The PDK used here is ASAP7 with modified .lib files: the timing, capacitance and power values were changed, while the .lef, .gds and wire RC files are unchanged. All results below are for the modified .lib, and differ from what the original PDK gives.

$ cat config.mk
export PLATFORM = asap7
export DESIGN_NAME = param_shift_engine
export DESIGN_NICKNAME = d
export VERILOG_FILES = /design/src/rtl/shift_pkg.sv /design/src/rtl/shift_bit_counter.sv /design/src/rtl/param_shift_engine.sv
export SDC_FILE = /design/constraint.sdc
export NUM_CORES = 1
export LEC_CHECK = 0
export BUFFER_PORTS_ARGS = -buffer_cell BUFx4_ASAP7_75t_R
export CORE_MARGIN = 2
export CORE_UTILIZATION = 40
export CORNER = TC
export CTS_BUF_LIST = BUFx8_ASAP7_75t_R
export DETAILED_ROUTE_END_ITERATION = 12
export SLEW_MARGIN = 20
export SYNTH_ARGS = -nofsm -noshare
export SYNTH_HDL_FRONTEND = slang
export SYNTH_SLANG_ARGS = --single-unit
export TC_NLDM_LIB_FILES = /design/modified/asap7sc7p5t_AO_RVT_TT_nldm_211120.lib /design/modified/asap7sc7p5t_INVBUF_RVT_TT_nldm_220122.lib /design/modified/asap7sc7p5t_OA_RVT_TT_nldm_211120.lib /design/modified/asap7sc7p5t_SIMPLE_RVT_TT_nldm_211120.lib /design/modified/asap7sc7p5t_SEQ_RVT_TT_nldm_220123.lib
$ cat constraint.sdc
# times in ps, capacitances in fF
create_clock -name clk -period 1000 [get_ports clk]
set_input_delay 200 -clock clk [delete_from_list [all_inputs] [get_ports clk]]
set_output_delay 200 -clock clk [all_outputs]
set_load 10 [all_outputs]
$ cat src/rtl/shift_pkg.sv
// Shared definitions for the parameterised shift engine.
package shift_pkg;

   localparam int DEFAULT_WIDTH = 8;

   typedef enum logic [1:0] {
      IDLE  = 2'd0,
      SHIFT = 2'd1,
      DONE  = 2'd2
   } state_t;

endpackage

$ cat src/rtl/shift_bit_counter.sv
// Counts completed shifts and flags the edge that performs the final shift.
module shift_bit_counter
   import shift_pkg::*;
#(
   parameter int WIDTH = DEFAULT_WIDTH
)
(
   input  logic clk,
   input  logic reset,
   input  logic clr,
   input  logic inc,
   output logic at_last
);

   localparam int CW = $clog2(WIDTH + 1);

   logic [CW-1:0] count;

   // Count shifts; a new load clears it and it saturates at WIDTH so it can never run past the word length.
   always_ff @(posedge clk or negedge reset) begin
      if (!reset) begin
         count <= '0;
      end else if (clr) begin
         count <= '0;
      end else if (inc && (count != CW'(WIDTH))) begin
         count <= count + CW'(1);
      end
   end

   assign at_last = inc && (count == CW'(WIDTH - 1));

endmodule

$ cat src/rtl/param_shift_engine.sv
// Loadable shift register that streams a word out serially, one bit per enabled clock.
module param_shift_engine
   import shift_pkg::*;
#(
   parameter int   WIDTH = DEFAULT_WIDTH,
   parameter logic FILL  = 1'b0
)
(
   input  logic             clk,
   input  logic             reset,
   input  logic             start,
   input  logic [WIDTH-1:0] load_data,
   input  logic             dir,
   input  logic             rot,
   input  logic             ser_sel,
   input  logic             ser_in,
   input  logic             en,
   output logic             ser_out,
   output logic             ser_valid,
   output logic             busy,
   output logic             done,
   output logic [WIDTH-1:0] par_out
);

   state_t           state;
   logic [WIDTH-1:0] shReg;
   logic [WIDTH-1:0] nextReg;
   logic             dirL;
   logic             rotL;
   logic             selL;
   logic             outBit;
   logic             inBit;
   logic             cntClr;
   logic             cntInc;
   logic             atLast;

   // Work out the bit leaving the register, the bit refilling it, and the shifted word.
   always_comb begin
      outBit  = dirL ? shReg[WIDTH-1] : shReg[0];
      inBit   = rotL ? outBit : (selL ? ser_in : FILL);
      nextReg = dirL ? {shReg[WIDTH-2:0], inBit} : {inBit, shReg[WIDTH-1:1]};
   end

   assign cntClr = (state == IDLE) && start;
   assign cntInc = (state == SHIFT) && en;

   shift_bit_counter #(
      .WIDTH (WIDTH)
   ) u_counter (
      .clk     (clk),
      .reset   (reset),
      .clr     (cntClr),
      .inc     (cntInc),
      .at_last (atLast)
   );

   // Control FSM: load and latch mode on start, shift while enabled, publish the word for one DONE cycle.
   always_ff @(posedge clk or negedge reset) begin
      if (!reset) begin
         state     <= IDLE;
         shReg     <= '0;
         dirL      <= 1'b0;
         rotL      <= 1'b0;
         selL      <= 1'b0;
         ser_out   <= 1'b0;
         ser_valid <= 1'b0;
         par_out   <= '0;
      end else begin
         case (state)
            IDLE: begin
               ser_valid <= 1'b0;
               if (start) begin
                  shReg <= load_data;
                  dirL  <= dir;
                  rotL  <= rot;
                  selL  <= ser_sel;
                  state <= SHIFT;
               end
            end
            SHIFT: begin
               if (en) begin
                  shReg     <= nextReg;
                  ser_out   <= outBit;
                  ser_valid <= 1'b1;
                  if (atLast) begin
                     par_out <= nextReg;
                     state   <= DONE;
                  end
               end else begin
                  ser_valid <= 1'b0;
               end
            end
            DONE: begin
               ser_valid <= 1'b0;
               state     <= IDLE;
            end
            default: begin
               ser_valid <= 1'b0;
               state     <= IDLE;
            end
         endcase
      end
   end

   assign busy = (state == SHIFT);
   assign done = (state == DONE);

endmodule
$ cat asap7_excerpts/config.mk
# Some lines of asap7/config.mk
# A value set with ?= is a default, which the design's own settings replace.
export DONT_USE_CELLS          = *x1p*_ASAP7* *xp*_ASAP7*
export DONT_USE_CELLS          += SDF* ICG*
export IO_PLACER_H             ?= M4
export IO_PLACER_V             ?= M5
export MIN_ROUTING_LAYER       ?= M2
export MIN_CLK_ROUTING_LAYER   ?= M4
export MAX_ROUTING_LAYER       ?= M7
$ cat asap7_excerpts/tech.lef
# Some lines of asap7/lef/asap7_tech_1x_201209.lef
LAYER M2
  TYPE ROUTING ;
  DIRECTION HORIZONTAL ;
  WIDTH 0.018 ;
  PITCH 0.045 0.036 ;
END M2
LAYER M3
  TYPE ROUTING ;
  DIRECTION VERTICAL ;
  PITCH 0.036 ;
  WIDTH 0.018 ;
END M3
LAYER M4
  TYPE ROUTING ;
  DIRECTION HORIZONTAL ;
  PITCH 0.048 ;
  WIDTH 0.024 ;
END M4
LAYER M5
  TYPE ROUTING ;
  DIRECTION VERTICAL ;
  PITCH 0.048 ;
  WIDTH 0.024 ;
END M5
LAYER M6
  TYPE ROUTING ;
  DIRECTION HORIZONTAL ;
  PITCH 0.064 ;
  WIDTH 0.032 ;
END M6
LAYER M7
  TYPE ROUTING ;
  DIRECTION VERTICAL ;
  PITCH 0.064 ;
  WIDTH 0.032 ;
  TYPE ROUTING ;
  DIRECTION VERTICAL ;
END M7
# Some lines of asap7/lef/asap7sc7p5t_28_R_1x_220121a.lef
SITE asap7sc7p5t
  CLASS CORE ;
  SIZE 0.054 BY 0.270 ;
END asap7sc7p5t
$ cat asap7_excerpts/setRC.tcl
# Some lines of asap7/setRC.tcl
# kohm/um and fF/um, for estimates until the routed wires are extracted.
set_layer_rc -layer M2 -resistance 4.62311E-02 -capacitance 1.84542E-01
set_layer_rc -layer M3 -resistance 3.63251E-02 -capacitance 1.53955E-01
set_layer_rc -layer M4 -resistance 2.03083E-02 -capacitance 1.89434E-01
set_layer_rc -layer M5 -resistance 1.93005E-02 -capacitance 1.71593E-01
set_layer_rc -layer M6 -resistance 1.18619E-02 -capacitance 1.76146E-01
set_layer_rc -layer M7 -resistance 1.25311E-02 -capacitance 1.47030E-01
set_wire_rc -signal -resistance 3.23151E-02 -capacitance 1.73323E-01
set_wire_rc -clock -resistance 5.13971E-02 -capacitance 1.44549E-01
$ cat asap7_excerpts/modified/cells.lib
/* modified .lib: these are not the original PDK's values */
/* An excerpt, not the whole library; the values are the modified ones that the flow read. It holds,
   for a selection of cell families, the type with the most total area after synthesis of run 1.
   Some cells of the worst setup path after synthesis of run 1 are included. Delay tables are given
   for some arcs of that path, cut to the rows and columns near its slews and loads. The other
   tables are samples, cut to their first index points. Units and nominal conditions, the same in
   each file, are given once. Everything else is left out. */
/* /design/modified/asap7sc7p5t_AO_RVT_TT_nldm_211120.lib (modified) */
library (asap7sc7p5t_AO_RVT_TT_nldm_211120) {
  delay_model : table_lookup;
  capacitive_load_unit (1,ff);
  leakage_power_unit : "1pW";
  time_unit : "1ps";
  voltage_unit : "1V";
  nom_voltage : 0.7;
  lu_table_template (delay_template_7x7_x1) {
    variable_1 : input_net_transition;
    variable_2 : total_output_net_capacitance;
  }
  power_lut_template (power_template_7x7_x1) {
    variable_1 : input_transition_time;
    variable_2 : total_output_net_capacitance;
  }
  cell (AO21x1_ASAP7_75t_R) {
    area : 0.08748;
    leakage_power () {
      value : 94.6397;
    }
    pin (Y) {
      direction : output;
      function : "(A1 * A2) + (B)";
      max_capacitance : 46.08;
      timing () {
        related_pin : "A1";
        timing_sense : positive_unate;
        timing_type : combinational;
        cell_rise (delay_template_7x7_x1) {
          index_1 ("5, 10, 20");
          index_2 ("0.72, 1.44, 2.88");
          values ( \
            "25.2427, 30.1972, 39.2001", \
            "26.92, 31.8722, 40.8667", \
            "30.001, 34.9584, 43.9713" \
          );
        }
      }
      internal_power () {
        related_pin : "B";
        when : "(!A1 * !A2)";
        rise_power (power_template_7x7_x1) {
          index_1 ("5, 10");
          index_2 ("0.72, 1.44, 2.88");
          values ( \
            "0.160704, 0.16715, 0.172428", \
            "0.15409, 0.160172, 0.165643" \
          );
        }
      }
    }
    pin (A1) {
      direction : input;
      capacitance : 0.45594;
    }
    pin (A2) {
      direction : input;
      capacitance : 0.467416;
    }
    pin (B) {
      direction : input;
      capacitance : 0.468004;
    }
  }
}
/* /design/modified/asap7sc7p5t_INVBUF_RVT_TT_nldm_220122.lib (modified) */
library (asap7sc7p5t_INVBUF_RVT_TT_nldm_211120) {
  lu_table_template (delay_template_7x7_x1) {
    variable_1 : input_net_transition;
    variable_2 : total_output_net_capacitance;
  }
  cell (BUFx2_ASAP7_75t_R) {
    area : 0.0729;
    leakage_power () {
      value : 128.24;
    }
    pin (Y) {
      direction : output;
      function : "A";
      max_capacitance : 92.16;
    }
    pin (A) {
      direction : input;
      capacitance : 0.448794;
    }
  }
  cell (BUFx4f_ASAP7_75t_R) {
    area : 0.11664;
    pin (Y) {
      direction : output;
      function : "A";
      max_capacitance : 184.32;
      timing () {
        related_pin : "A";
        timing_sense : positive_unate;
        timing_type : combinational;
        cell_fall (delay_template_7x7_x1) {
          index_1 ("40, 80");
          index_2 ("5.76, 11.52");
          values ( \
            "50.3618, 58.6395", \
            "63.975, 72.5037" \
          );
        }
      }
    }
    pin (A) {
      direction : input;
      capacitance : 0.84352;
    }
  }
  cell (INVx1_ASAP7_75t_R) {
    area : 0.04374;
    leakage_power () {
      value : 35.8112;
    }
    pin (Y) {
      direction : output;
      function : "!A";
      max_capacitance : 46.08;
      timing () {
        related_pin : "A";
        timing_sense : negative_unate;
        timing_type : combinational;
        cell_rise (delay_template_7x7_x1) {
          index_1 ("20, 40, 80, 160");
          index_2 ("2.88, 5.76, 11.52, 23.04");
          values ( \
            "22.6461, 34.7295, 58.8947, 107.541", \
            "30.2126, 42.7592, 66.8889, 115.344", \
            "41.4525, 58.122, 83.4099, 131.642", \
            "56.7753, 80.0048, 113.527, 164.787" \
          );
        }
      }
    }
    pin (A) {
      direction : input;
      capacitance : 0.725316;
    }
  }
}
/* /design/modified/asap7sc7p5t_OA_RVT_TT_nldm_211120.lib (modified) */
library (asap7sc7p5t_OA_RVT_TT_nldm_211120) {
  lu_table_template (delay_template_7x7_x1) {
    variable_1 : input_net_transition;
    variable_2 : total_output_net_capacitance;
  }
  cell (OA21x2_ASAP7_75t_R) {
    area : 0.10206;
    leakage_power () {
      value : 149.37;
    }
    pin (Y) {
      direction : output;
      function : "(A1 * B) + (A2 * B)";
      max_capacitance : 92.16;
      timing () {
        related_pin : "A1";
        timing_sense : positive_unate;
        timing_type : combinational;
        cell_rise (delay_template_7x7_x1) {
          index_1 ("5, 10");
          index_2 ("1.44, 2.88, 5.76");
          values ( \
            "26.2936, 30.8909, 38.8701", \
            "28.1895, 32.7836, 40.753" \
          );
        }
      }
    }
    pin (A1) {
      direction : input;
      capacitance : 0.637887;
    }
    pin (A2) {
      direction : input;
      capacitance : 0.672625;
    }
    pin (B) {
      direction : input;
      capacitance : 0.658552;
    }
  }
}
/* /design/modified/asap7sc7p5t_SIMPLE_RVT_TT_nldm_211120.lib (modified) */
library (asap7sc7p5t_SIMPLE_RVT_TT_nldm_211120) {
  lu_table_template (delay_template_7x7_x1) {
    variable_1 : input_net_transition;
    variable_2 : total_output_net_capacitance;
  }
  power_lut_template (power_template_7x7_x1) {
    variable_1 : input_transition_time;
    variable_2 : total_output_net_capacitance;
  }
  cell (AND2x2_ASAP7_75t_R) {
    area : 0.08748;
    leakage_power () {
      value : 89.8716;
    }
    pin (Y) {
      direction : output;
      function : "(A * B)";
      max_capacitance : 92.16;
      timing () {
        related_pin : "A";
        timing_sense : positive_unate;
        timing_type : combinational;
        cell_rise (delay_template_7x7_x1) {
          index_1 ("5, 10");
          index_2 ("1.44, 2.88");
          values ( \
            "33.5529, 39.7401", \
            "35.6444, 41.8129" \
          );
        }
      }
      internal_power () {
        related_pin : "B";
        rise_power (power_template_7x7_x1) {
          index_1 ("5, 10");
          index_2 ("1.44, 2.88");
          values ( \
            "0.185603, 0.194005", \
            "0.182018, 0.190328" \
          );
        }
      }
    }
    pin (A) {
      direction : input;
      capacitance : 0.44466;
    }
    pin (B) {
      direction : input;
      capacitance : 0.484216;
    }
  }
  cell (NAND2x1_ASAP7_75t_R) {
    area : 0.08748;
    leakage_power () {
      value : 63.8648;
    }
    pin (Y) {
      direction : output;
      function : "(!A) + (!B)";
      max_capacitance : 46.08;
      timing () {
        related_pin : "B";
        timing_sense : negative_unate;
        timing_type : combinational;
        cell_fall (delay_template_7x7_x1) {
          index_1 ("20, 40, 80");
          index_2 ("2.88, 5.76");
          values ( \
            "21.1174, 30.9229", \
            "27.5688, 38.9781", \
            "35.7243, 51.2308" \
          );
        }
      }
    }
    pin (A) {
      direction : input;
      capacitance : 0.792146;
    }
    pin (B) {
      direction : input;
      capacitance : 0.792265;
    }
  }
  cell (NOR2x1_ASAP7_75t_R) {
    area : 0.08748;
    leakage_power () {
      value : 61.5471;
    }
    pin (Y) {
      direction : output;
      function : "(!A * !B)";
      max_capacitance : 46.08;
      timing () {
        related_pin : "A";
        timing_sense : negative_unate;
        timing_type : combinational;
        cell_rise (delay_template_7x7_x1) {
          index_1 ("5, 10, 20");
          index_2 ("0.72, 1.44");
          values ( \
            "8.73638, 11.3774", \
            "10.1517, 12.8136", \
            "12.3989, 15.3609" \
          );
        }
      }
    }
    pin (A) {
      direction : input;
      capacitance : 1.14155;
    }
    pin (B) {
      direction : input;
      capacitance : 1.15959;
    }
  }
  cell (OR2x2_ASAP7_75t_R) {
    area : 0.08748;
    leakage_power () {
      value : 111.138;
    }
    pin (Y) {
      direction : output;
      function : "(A) + (B)";
      max_capacitance : 92.16;
      timing () {
        related_pin : "A";
        timing_sense : positive_unate;
        timing_type : combinational;
        cell_rise (delay_template_7x7_x1) {
          index_1 ("5, 10");
          index_2 ("1.44, 2.88, 5.76");
          values ( \
            "24.2971, 28.7275, 36.653", \
            "26.6139, 31.0652, 38.9943" \
          );
        }
      }
    }
    pin (A) {
      direction : input;
      capacitance : 0.390172;
    }
    pin (B) {
      direction : input;
      capacitance : 0.400988;
    }
  }
  cell (TIEHIx1_ASAP7_75t_R) {
    area : 0.04374;
    leakage_power () {
      value : 0.89437;
    }
    pin (H) {
      direction : output;
      function : "1";
    }
  }
}
/* /design/modified/asap7sc7p5t_SEQ_RVT_TT_nldm_220123.lib (modified) */
library (asap7sc7p5t_SEQ_RVT_TT_nldm_220123) {
  lu_table_template (delay_template_7x7) {
    variable_1 : input_net_transition;
    variable_2 : total_output_net_capacitance;
  }
  power_lut_template (passive_power_template_7x1) {
    variable_1 : input_transition_time;
  }
  cell (DFFASRHQNx1_ASAP7_75t_R) {
    area : 0.37908;
    leakage_power () {
      value : 199.103;
    }
    pin (QN) {
      direction : output;
      function : "IQN";
      max_capacitance : 46.08;
      timing () {
        related_pin : "CLK";
        timing_sense : non_unate;
        timing_type : rising_edge;
        cell_fall (delay_template_7x7) {
          index_1 ("5, 10");
          index_2 ("1.44, 2.88");
          values ( \
            "72.6663, 84.0201", \
            "74.8224, 86.1818" \
          );
        }
      }
    }
    pin (CLK) {
      direction : input;
      capacitance : 0.509189;
      internal_power () {
        when : "(!D * !RESETN * !SETN * !QN)";
        rise_power (passive_power_template_7x1) {
          index_1 ("5, 10, 20");
          values ( \
            "0.507327, 0.501805, 0.492533" \
          );
        }
      }
    }
    pin (D) {
      direction : input;
      capacitance : 0.617847;
    }
    pin (RESETN) {
      direction : input;
      capacitance : 0.813769;
    }
    pin (SETN) {
      direction : input;
      capacitance : 1.1874;
    }
    ff (IQN,IQNN) {
      clear : "!SETN";
      clocked_on : "CLK";
      next_state : "!D";
      preset : "!RESETN";
    }
  }
}
# results with the modified .lib
# After elaboration in Yosys (flattened, before gate mapping)

Cells that the tools add are included.

Reduce and logical (&&, ||, !) cells: 12
$add $sub $neg: 1
Mux-type cells: 15
Equality and inequality tests: 7

Operator list:

| cell                                                            | count |
|---|---|
| 8-bit two-way mux                                               | 3 |
| 8-bit one-hot mux with 2 select lines                           | 1 |
| 3-bit AND reduction                                             | 3 |
| 4-bit two-way mux                                               | 2 |
| 2-bit two-way mux                                               | 3 |
| 1-bit two-way mux                                               | 5 |
| 4-bit by 1-bit adder with 4-bit output, second input constant   | 1 |
| 4-bit by 3-bit == test with 1-bit output, second input constant | 1 |
| 1-bit logical AND                                               | 4 |
| 2-bit != test, second input constant                            | 2 |
| 4-bit != test, second input constant                            | 1 |
| 2-bit one-hot mux with 2 select lines                           | 1 |
| 2-bit AND reduction                                             | 2 |
| 2-bit nonzero test                                              | 2 |
| 2-bit by 1-bit == test with 1-bit output, second input constant | 1 |
| 2-bit == test, second input constant                            | 1 |
| 2-bit logical NOT                                               | 1 |
| 2-bit by 1-bit != test with 1-bit output, second input constant | 1 |

Output and inout bits: 12
Flip-flop bits (word level): 27
Input bits: 16
Logic and storage cells: 44

# Depth between registers and ports, before layout

Gate-level depths: netlist of run 1.

Depth after elaboration: 6
Mapped depth: 8
Gate-level depth less buffers: 5

# Hierarchy

From an unflattened synthesis of run 1, not the netlist that was laid out.

Cell total of the unflattened synthesis: 168
Area, all modules: 22.818 µm²

Modules (own cells, without submodules):

| module             | instances | area an instance (µm²) | cells an instance | sequential area each (µm²) |
|---|---|---|---|---|
| param_shift_engine | 1         | 18.852                 | 142               | 8.719 |
| shift_bit_counter  | 1         | 3.966                  | 26                | 1.516 |

# Least setup slack after synthesis of run 1

Ideal clock, no wire load.

Path kind: register to output
Start: register state[0]
End: output busy
Data required time: 800.0 ps
Buffers on the path: 1
Path slack: 549.6 ps
Data arrival time: 250.4 ps
Cell stages (with the launch flop): 5
Cell sequence: DFFASRHQNx1 > BUFx4f > INVx1 > NAND2x1 > INVx1

Cells in the longest elaborated chain, start to end: 1

RTL lines:

| item                                     | RTL line                  | RTL |
|---|---|---|
| start: declaration                       | param_shift_engine.sv:25  | `state_t state;` |
| start signal: assignment                 | param_shift_engine.sv:60  | `state <= IDLE;` |
| start signal: assignment                 | param_shift_engine.sv:77  | `state <= SHIFT;` |
| start signal: assignment                 | param_shift_engine.sv:87  | `state <= DONE;` |
| 2-bit by 1-bit == test with 1-bit output | param_shift_engine.sv:105 | `assign busy = (state == SHIFT);` |
| end: declaration                         | param_shift_engine.sv:20  | `output logic busy,` |

Every way passes these cells.

# Final worst setup path of run 1

Same ends and word-level chain as after synthesis.

# The excerpt's cells in the synthesized netlist of run 1

Cells by type:

| cell type                     | count | area (µm²) |
|---|---|---|
| DFFASRHQNx1                   | 27    | 10.235 |
| AND2x2                        | 14    | 1.225 |
| AO21x1                        | 13    | 1.137 |
| INVx1                         | 22    | 0.962 |
| OA21x2                        | 8     | 0.816 |
| NAND2x1                       | 6     | 0.525 |
| BUFx2                         | 6     | 0.437 |
| OR2x2                         | 5     | 0.437 |
| BUFx4f                        | 1     | 0.117 |
| NOR2x1                        | 1     | 0.087 |
| TIEHIx1                       | 1     | 0.044 |
| types not in the excerpt (18) | 49    | 5.701 |
| all cells                     | 153   | 21.724 |

# Cell delays on the worst setup path before layout of run 1

Ideal clock, no wire load.

Path kind: register to output
Launch clock arrival: 0.0 ps

Arc by arc:

| cell type   | arc       | edge in and out | slew at the input (ps) | load capacitance (fF) | arc delay (ps) |
|---|---|---|---|---|---|
| DFFASRHQNx1 | CLK to QN | rise to fall    | 0.0                    | 2.23                  | 76.8 |
| BUFx4f      | A to Y    | fall to fall    | 41.9                   | 7.37                  | 53.3 |
| INVx1       | A to Y    | fall to rise    | 27.8                   | 3.04                  | 26.3 |
| NAND2x1     | B to Y    | rise to fall    | 34.5                   | 4.32                  | 31.3 |
| INVx1       | A to Y    | fall to rise    | 40.8                   | 10.46                 | 62.8 |

Data arrival time: 250.4 ps
Data required time: 800.0 ps
Path slack: 549.6 ps

# results with the modified .lib
==> impl_metrics.json, run 1 <==
{
  "r2r-start": "u_counter.count[0]",
  "clock_latency_ps": 76,
  "clk_pin_slew_ps": 30,
  "cts_setup_buffers": 0,
  "yosysSeqAreaShare": 0.4711,
  "antenna_cells": 0,
  "die_y_um": 11.37,
  "crit_chain": "INVx1, NAND2x1, INVx1, BUFx4",
  "cts_max_level": 1,
  "synthArstFlopShare": 1.000,
  "grt.total_usage": 0.04398,
  "cp_slowest_cell": "DFFASRHQNx1",
  "fin_crit_sh": 0.5958,
  "synth_seq_cells": 27,
  "drt-pass1-iter-count": 3,
  "multi_input_area_um2": 9.317,
  "clock_skew_ps": 3.963,
  "nets": 217,
  "wl_m3_um": 202,
  "num_rows": 26,
  "grt-ovfl-total": 0,
  "crit_end": "busy",
  "cp_top_family": "buffers and inverters",
  "wire_per_inst_um": 1.782,
  "coreArea_um2": 51.18,
  "cp_max_fo": 12,
  "synth-main-ff-cell": "DFFASRHQNx1",
  "num_vias": 1443,
  "dieArea_um2": 129.3,
  "r2r_setup_slack_ps": 606,
  "final_cells": 252,
  "grt_max_degree": 28,
  "gp_congestion": 0.5353,
  "placed_cell_area_um2": 26.20,
  "finalSetupTns_ps": 0,
  "ys_types": 29,
  "setup_viol": 0,
  "wl_m2_um": 185,
  "synthTopCellsByCount": "27 x DFFASRHQNx1, 22 x INVx1, 14 x AND2x2",
  "initial_core_util": 0.4245,
  "grt_pass1_wl_um": 712,
  "cts_resized": 0,
  "worstMarginPinSlew_ps": 126.6,
  "end_kind": "primary output",
  "arrival_ps": 396,
  "cts_tree": "done",
  "cts_buffers": 3,
  "power.leakage_nw": 14.39,
  "wl_m4_um": 50,
  "required_ps": 800,
  "startpoint_type": "flop",
  "cts_buffer_depth": 2,
  "max_clock_freq_mhz": 1678,
  "status": "finished clean",
  "postLayoutCoreUtil": 0.5234,
  "syn_inst": 153,
  "vdd_drop_max_uv": 1428,
  "die_width_um": 11.37,
  "worstRegToRegCells": 4,
  "antenna_left": 0,
  "hold_depth": 1,
  "ys.warnings.count": 1,
  "final-max-slew-violation-count": 0,
  "crit_type": "flop to primary output",
  "hold_viol_final": 0,
  "route.detailed.drc": 0,
  "slowest_delay_ps": 130,
  "drt-vias-per-instance": 5.726,
  "synth_top_area_cell": "DFFASRHQNx1",
  "grt_pass1_vias": 1401,
  "drive_above_1_share": 0.3700,
  "fillerInstances": 295,
  "startpoint": "state[0]",
  "hp-class": "flop to flop",
  "netlist_area_um2": 21.72,
  "first_iter_violations": 35,
  "syn_area_per_cell_um2": 0.1420,
  "routed_wl_um": 449,
  "stdcell_area_um2": 26.78,
  "cts_hold_buf": 0,
  "io_buffers": 27,
  "post-dp-hpwl_um": 345.1,
  "critPathBufInv": 3,
  "synth_area_leaders": "DFFASRHQNx1 47%, AND2x2 5.6%, AO21x1 5.2%",
  "crit_cells": 4,
  "period_minus_slack_ps": 595.8,
  "post-place-cells": 248,
  "pin_count": 28,
  "whs_ps": 73.05,
  "root_buffer": "BUFx8",
  "synth_top_area_share": 0.4711,
  "power.density_nw_per_um2": 9588,
  "rsz0062_at_grt": "false",
  "yosysMostFrequentCell": "DFFASRHQNx1",
  "r2r_end": "par_out[7]",
  "regArea_um2": 10.24,
  "cts.sinks": 27,
  "cp_common_cell": "INVx1",
  "area_growth_pct": 23.29,
  "cap_violations": 0,
  "slew_headroom": 0.6045
}
## flip-flops by register name, indices dropped and copies added (netlist names)
signal	cells
par_out	8
shReg	8
u_counter.count	4
state	2
dirL	1
rotL	1
selL	1
ser_out	1
ser_valid	1
## worst min-delay path by stage
stage                from          to  slack [ps]
2_1_floorplan  par_out[1]  par_out[1]          72
3_3_place_gp   par_out[1]  par_out[1]          74
3_5_place_dp   par_out[2]  par_out[2]          75
4_1_cts        par_out[2]  par_out[2]          73
5_1_grt        par_out[2]  par_out[2]          77
6_report       par_out[2]  par_out[2]          73
## cell families (layout without fill, tap and decap cells)
kind of cell    count (synthesis)  count (layout)  synth area share
compound gates                 52              52            0.2698
buf+inv                        35              56           0.09799
flops                          27              27            0.4711
other cells                     1              27          0.002013
simple gates                   38              38            0.1591
## layout by cell type (no fill, tap or decap)
cell,count
AND2x2,14
AND3x1,4
AND4x1,2
AO21x1,13
AO21x2,5
AO221x1,2
AO31x2,1
AOI21x1,6
AOI22x1,2
BUFx4,27
BUFx8,3
DFFASRHQNx1,27
INVx1,22
INVx2,1
INVx3,2
INVx4,1
NAND2x1,6
NAND3x1,1
NOR2x1,1
OA211x2,6
OA21x2,8
OA31x2,1
OAI21x1,7
OAI22x1,1
OR2x2,5
OR3x1,4
OR5x1,1
TIEHIx1,27
## routing by layer
metal | track usage | vias up | part of all wire
M3 | 0.08160 | 76 | 0.45
M4 | 0.02029 | 13 | 0.11
M1 | - | 572 | -
M7 | 0 | - | 0
M6 | 0 | 0 | 0
M2 | 0.09989 | 782 | 0.41
M5 | 0.01336 | 0 | 0.022
## power by group
part            total, W  switching, W  internal [W]  leakage (nW)
registers       0.000113     0.0000148     0.0000986          3.27
logic           0.000118     0.0000562     0.0000614          10.4
clock network  0.0000258     0.0000106     0.0000152         0.709
total           0.000257     0.0000817      0.000175          14.4
## layout make-up
type / instances / share of cell area
Clock buffer: 3 / 0.01960
Clock inverter: 1 / 0.002177
Inverter: 25 / 0.04464
Multi-Input combinational cell: 90 / 0.3478
Sequential cell: 27 / 0.3821
Tap cell: 52 / 0.05661
Tie cell: 27 / 0.04409
Timing Repair Buffer: 27 / 0.1029
## metrics by stage
| step | setup slack [ps] | power, W |
|---|---|---|
| after floorplan | 549.6 | 0.0002158 |
| after global placement | 500.1 | 0.0002330 |
| after detailed placement | 493.7 | 0.0002339 |
| after CTS | 403.1 | 0.0002583 |
| after global routing | 390.1 | 0.0002642 |
| final | 404.2 | 0.0002568 |
(Power assumes the default switching activity.)
==> run 2: changes to the inputs <==
- ABC_AREA: default -> 1
- clock period: 1000 -> 571 ps (I/O delays scaled with it)
# results with the modified .lib
==> run 2 against run 1 <==
Compared with the run above:
- worst setup slack got worse by 240 ps
- non-clock buffer count unchanged
- core utilization decreased by 0.22 points
- clock skew decreased by 1.0 ps
- cell area increased by 5.7%
- combinational power increased by 110%
- die area increased by 3.3%
- largest power group unchanged
- via count increased by 0.69%
- sequential power increased by 82%
- cell count increased by 6.7%
==> impl_metrics.json, run 2 <==
{
  "status": "finished clean",
  "rsz0062_at_grt": "false",
  "die_width_um": 11.56,
  "slowest_delay_ps": 101,
  "cts_buffer_depth": 2,
  "end_kind": "primary output",
  "route.detailed.drc": 0,
  "period_minus_slack_ps": 411.7,
  "worstMarginPinSlew_ps": 198.4,
  "antenna_left": 0,
  "reg_top3": "par_out (8), shReg (8), u_counter.count (4)",
  "hp-class": "input port to async pin",
  "syn_area_per_cell_um2": 0.1402,
  "fillerInstances": 296,
  "fin_crit_sh": 0.7210,
  "wl_m2_um": 189,
  "placed_cell_area_um2": 27.61,
  "cts_resized": 0,
  "stdcell_area_um2": 28.31,
  "gp_congestion": 0.5547,
  "num_vias": 1453,
  "grt_pass1_wl_um": 679,
  "clk_pin_slew_ps": 30,
  "post-dp-hpwl_um": 323.9,
  "crit_type": "flop to primary output",
  "drive_above_1_share": 0.2372,
  "coreArea_um2": 54.33,
  "yosysSeqAreaShare": 0.4480,
  "cts_buffers": 3,
  "required_ps": 457,
  "max_clock_freq_mhz": 2429,
  "yosysMostFrequentCell": "DFFASRHQNx1",
  "root_buffer": "BUFx8",
  "routed_wl_um": 413,
  "syn_inst": 163,
  "initial_core_util": 0.4206,
  "nets": 232,
  "num_rows": 27,
  "synth-main-ff-cell": "DFFASRHQNx1",
  "dieArea_um2": 133.6,
  "synth_top_area_share": 0.4480,
  "cp_slowest_cell": "DFFASRHQNx1",
  "hold_viol_final": 0,
  "die_y_um": 11.56,
  "setup_viol": 0,
  "whs_ps": 55.94,
  "first_iter_violations": 50,
  "slew_headroom": 0.3801,
  "netlist_area_um2": 22.85,
  "grt_pass1_vias": 1391,
  "clock_skew_ps": 2.957,
  "multi_input_area_um2": 10.51,
  "wl_m3_um": 178,
  "pin_count": 28,
  "regArea_um2": 10.24,
  "arrival_ps": 298,
  "drt-pass1-iter-count": 2,
  "synthTopCellsByCount": "27 x DFFASRHQNx1, 26 x NOR2x1, 23 x INVx1",
  "clock_latency_ps": 75,
  "synth_seq_cells": 27,
  "grt.total_usage": 0.03863,
  "drt-vias-per-instance": 5.401,
  "cts_hold_buf": 0,
  "final-max-slew-violation-count": 0,
  "cts_setup_buffers": 0,
  "cts_tree": "done",
  "ys_types": 25,
  "cts_max_level": 1,
  "ys.warnings.count": 1,
  "power.leakage_nw": 13.91,
  "cts.sinks": 27,
  "most-common-layout-cells": "27 x DFFASRHQNx1, 27 x TIEHIx1, 27 x BUFx4",
  "cap_violations": 0,
  "finalSetupTns_ps": 0,
  "crit_chain": "INVx3, NOR2x2, BUFx4",
  "startpoint_type": "flop",
  "power.density_nw_per_um2": 17760,
  "vdd_drop_max_uv": 2713,
  "grt-ovfl-total": 0,
  "synthArstFlopShare": 1.000,
  "synth_area_leaders": "DFFASRHQNx1 45%, NOR2x1 10%, NAND2x1 6.5%",
  "area_growth_pct": 23.93,
  "cp_max_fo": 7,
  "wire_per_inst_um": 1.535,
  "io_buffers": 27,
  "synth_top_area_cell": "DFFASRHQNx1",
  "grt_max_degree": 28,
  "antenna_cells": 0,
  "wl_m4_um": 26
}
[run 2: cell count changes after synthesis, sizes merged, moves of 4 or more]
cell / before / now
NOR2: 1 / 31
BUF: 10 / 5
AO21: 18 / 13
OR2: 5 / 0
OA211: 6 / 0
AND2: 14 / 3
NAND2: 6 / 18
OAI21: 7 / 11
[run 2: path summary, 6_finish.rpt]
| path | from | end | cells after the start | slack [ps] |
|---|---|---|---|---|
| setup / recovery | state[1] | busy | 3 | 159 |
| hold / removal | reset | par_out[5] | 1 | 56 |
| setup reg to reg | state[1] | shReg[1] | 5 | 180 |
| hold reg to reg | shReg[5] | shReg[5] | 1 | 75 |
| max in group asynchronous | reset | u_counter.count[1] | 1 | 482 |
| min in group clk | shReg[5] | shReg[5] | 1 | 75 |
[run 2: per-layer routing]
metal | GRT usage | share of wire
M7 | 0 | 0
M6 | 0 | 0
M2 | 0.09315 | 0.46
M5 | 0.01486 | 0.044
M4 | 0.01505 | 0.063
M3 | 0.06692 | 0.43
[run 2: report_power, final]
group          total [W]  leakage (nW)  internal, W  switching (W)
registers       0.000206          3.25     0.000179      0.0000265
clock network  0.0000529         0.898    0.0000345      0.0000184
logic           0.000244          9.76     0.000104       0.000141
total           0.000503          13.9     0.000317       0.000186
[run 2: critical path: cells and delay by family (launching register included)]
family	cells	cell delay, ps
DFF	1	101
buffers and inverters	2	95
and+or+nand+nor	1	24
[run 2: cell type report]
cell class | instances | share of cell area
Timing Repair Buffer | 27 | 0.09732
Multi-Input combinational cell | 103 | 0.3713
Tie cell | 27 | 0.04171
Tap cell | 54 | 0.05561
Sequential cell | 27 | 0.3615
Clock buffer | 4 | 0.02472
Inverter | 27 | 0.04789
[run 2: stage by stage]
stage / setup WS (ps) / total power [W] / util / std cells
after floorplan: 246.2 / 0.0004154 / - / 189
after global placement: 141.4 / 0.0004543 / 0.5083 / 265
after detailed placement: 138.4 / 0.0004560 / 0.5083 / 265
after CTS: 158.9 / 0.0005059 / 0.5212 / 269
after global routing: 151.5 / 0.0005184 / 0.5212 / 269
final: 159.3 / 0.0005027 / 0.5212 / 269
[run 2: kinds of logic after synthesis]
family | after synthesis | share of synthesized area
AND/OR/NAND/NOR | 60 | 0.2578
buffers and inverters | 32 | 0.08998
other | 1 | 0.001914
flip-flops | 27 | 0.4480
AO/OA/AOI/OAI | 43 | 0.2023
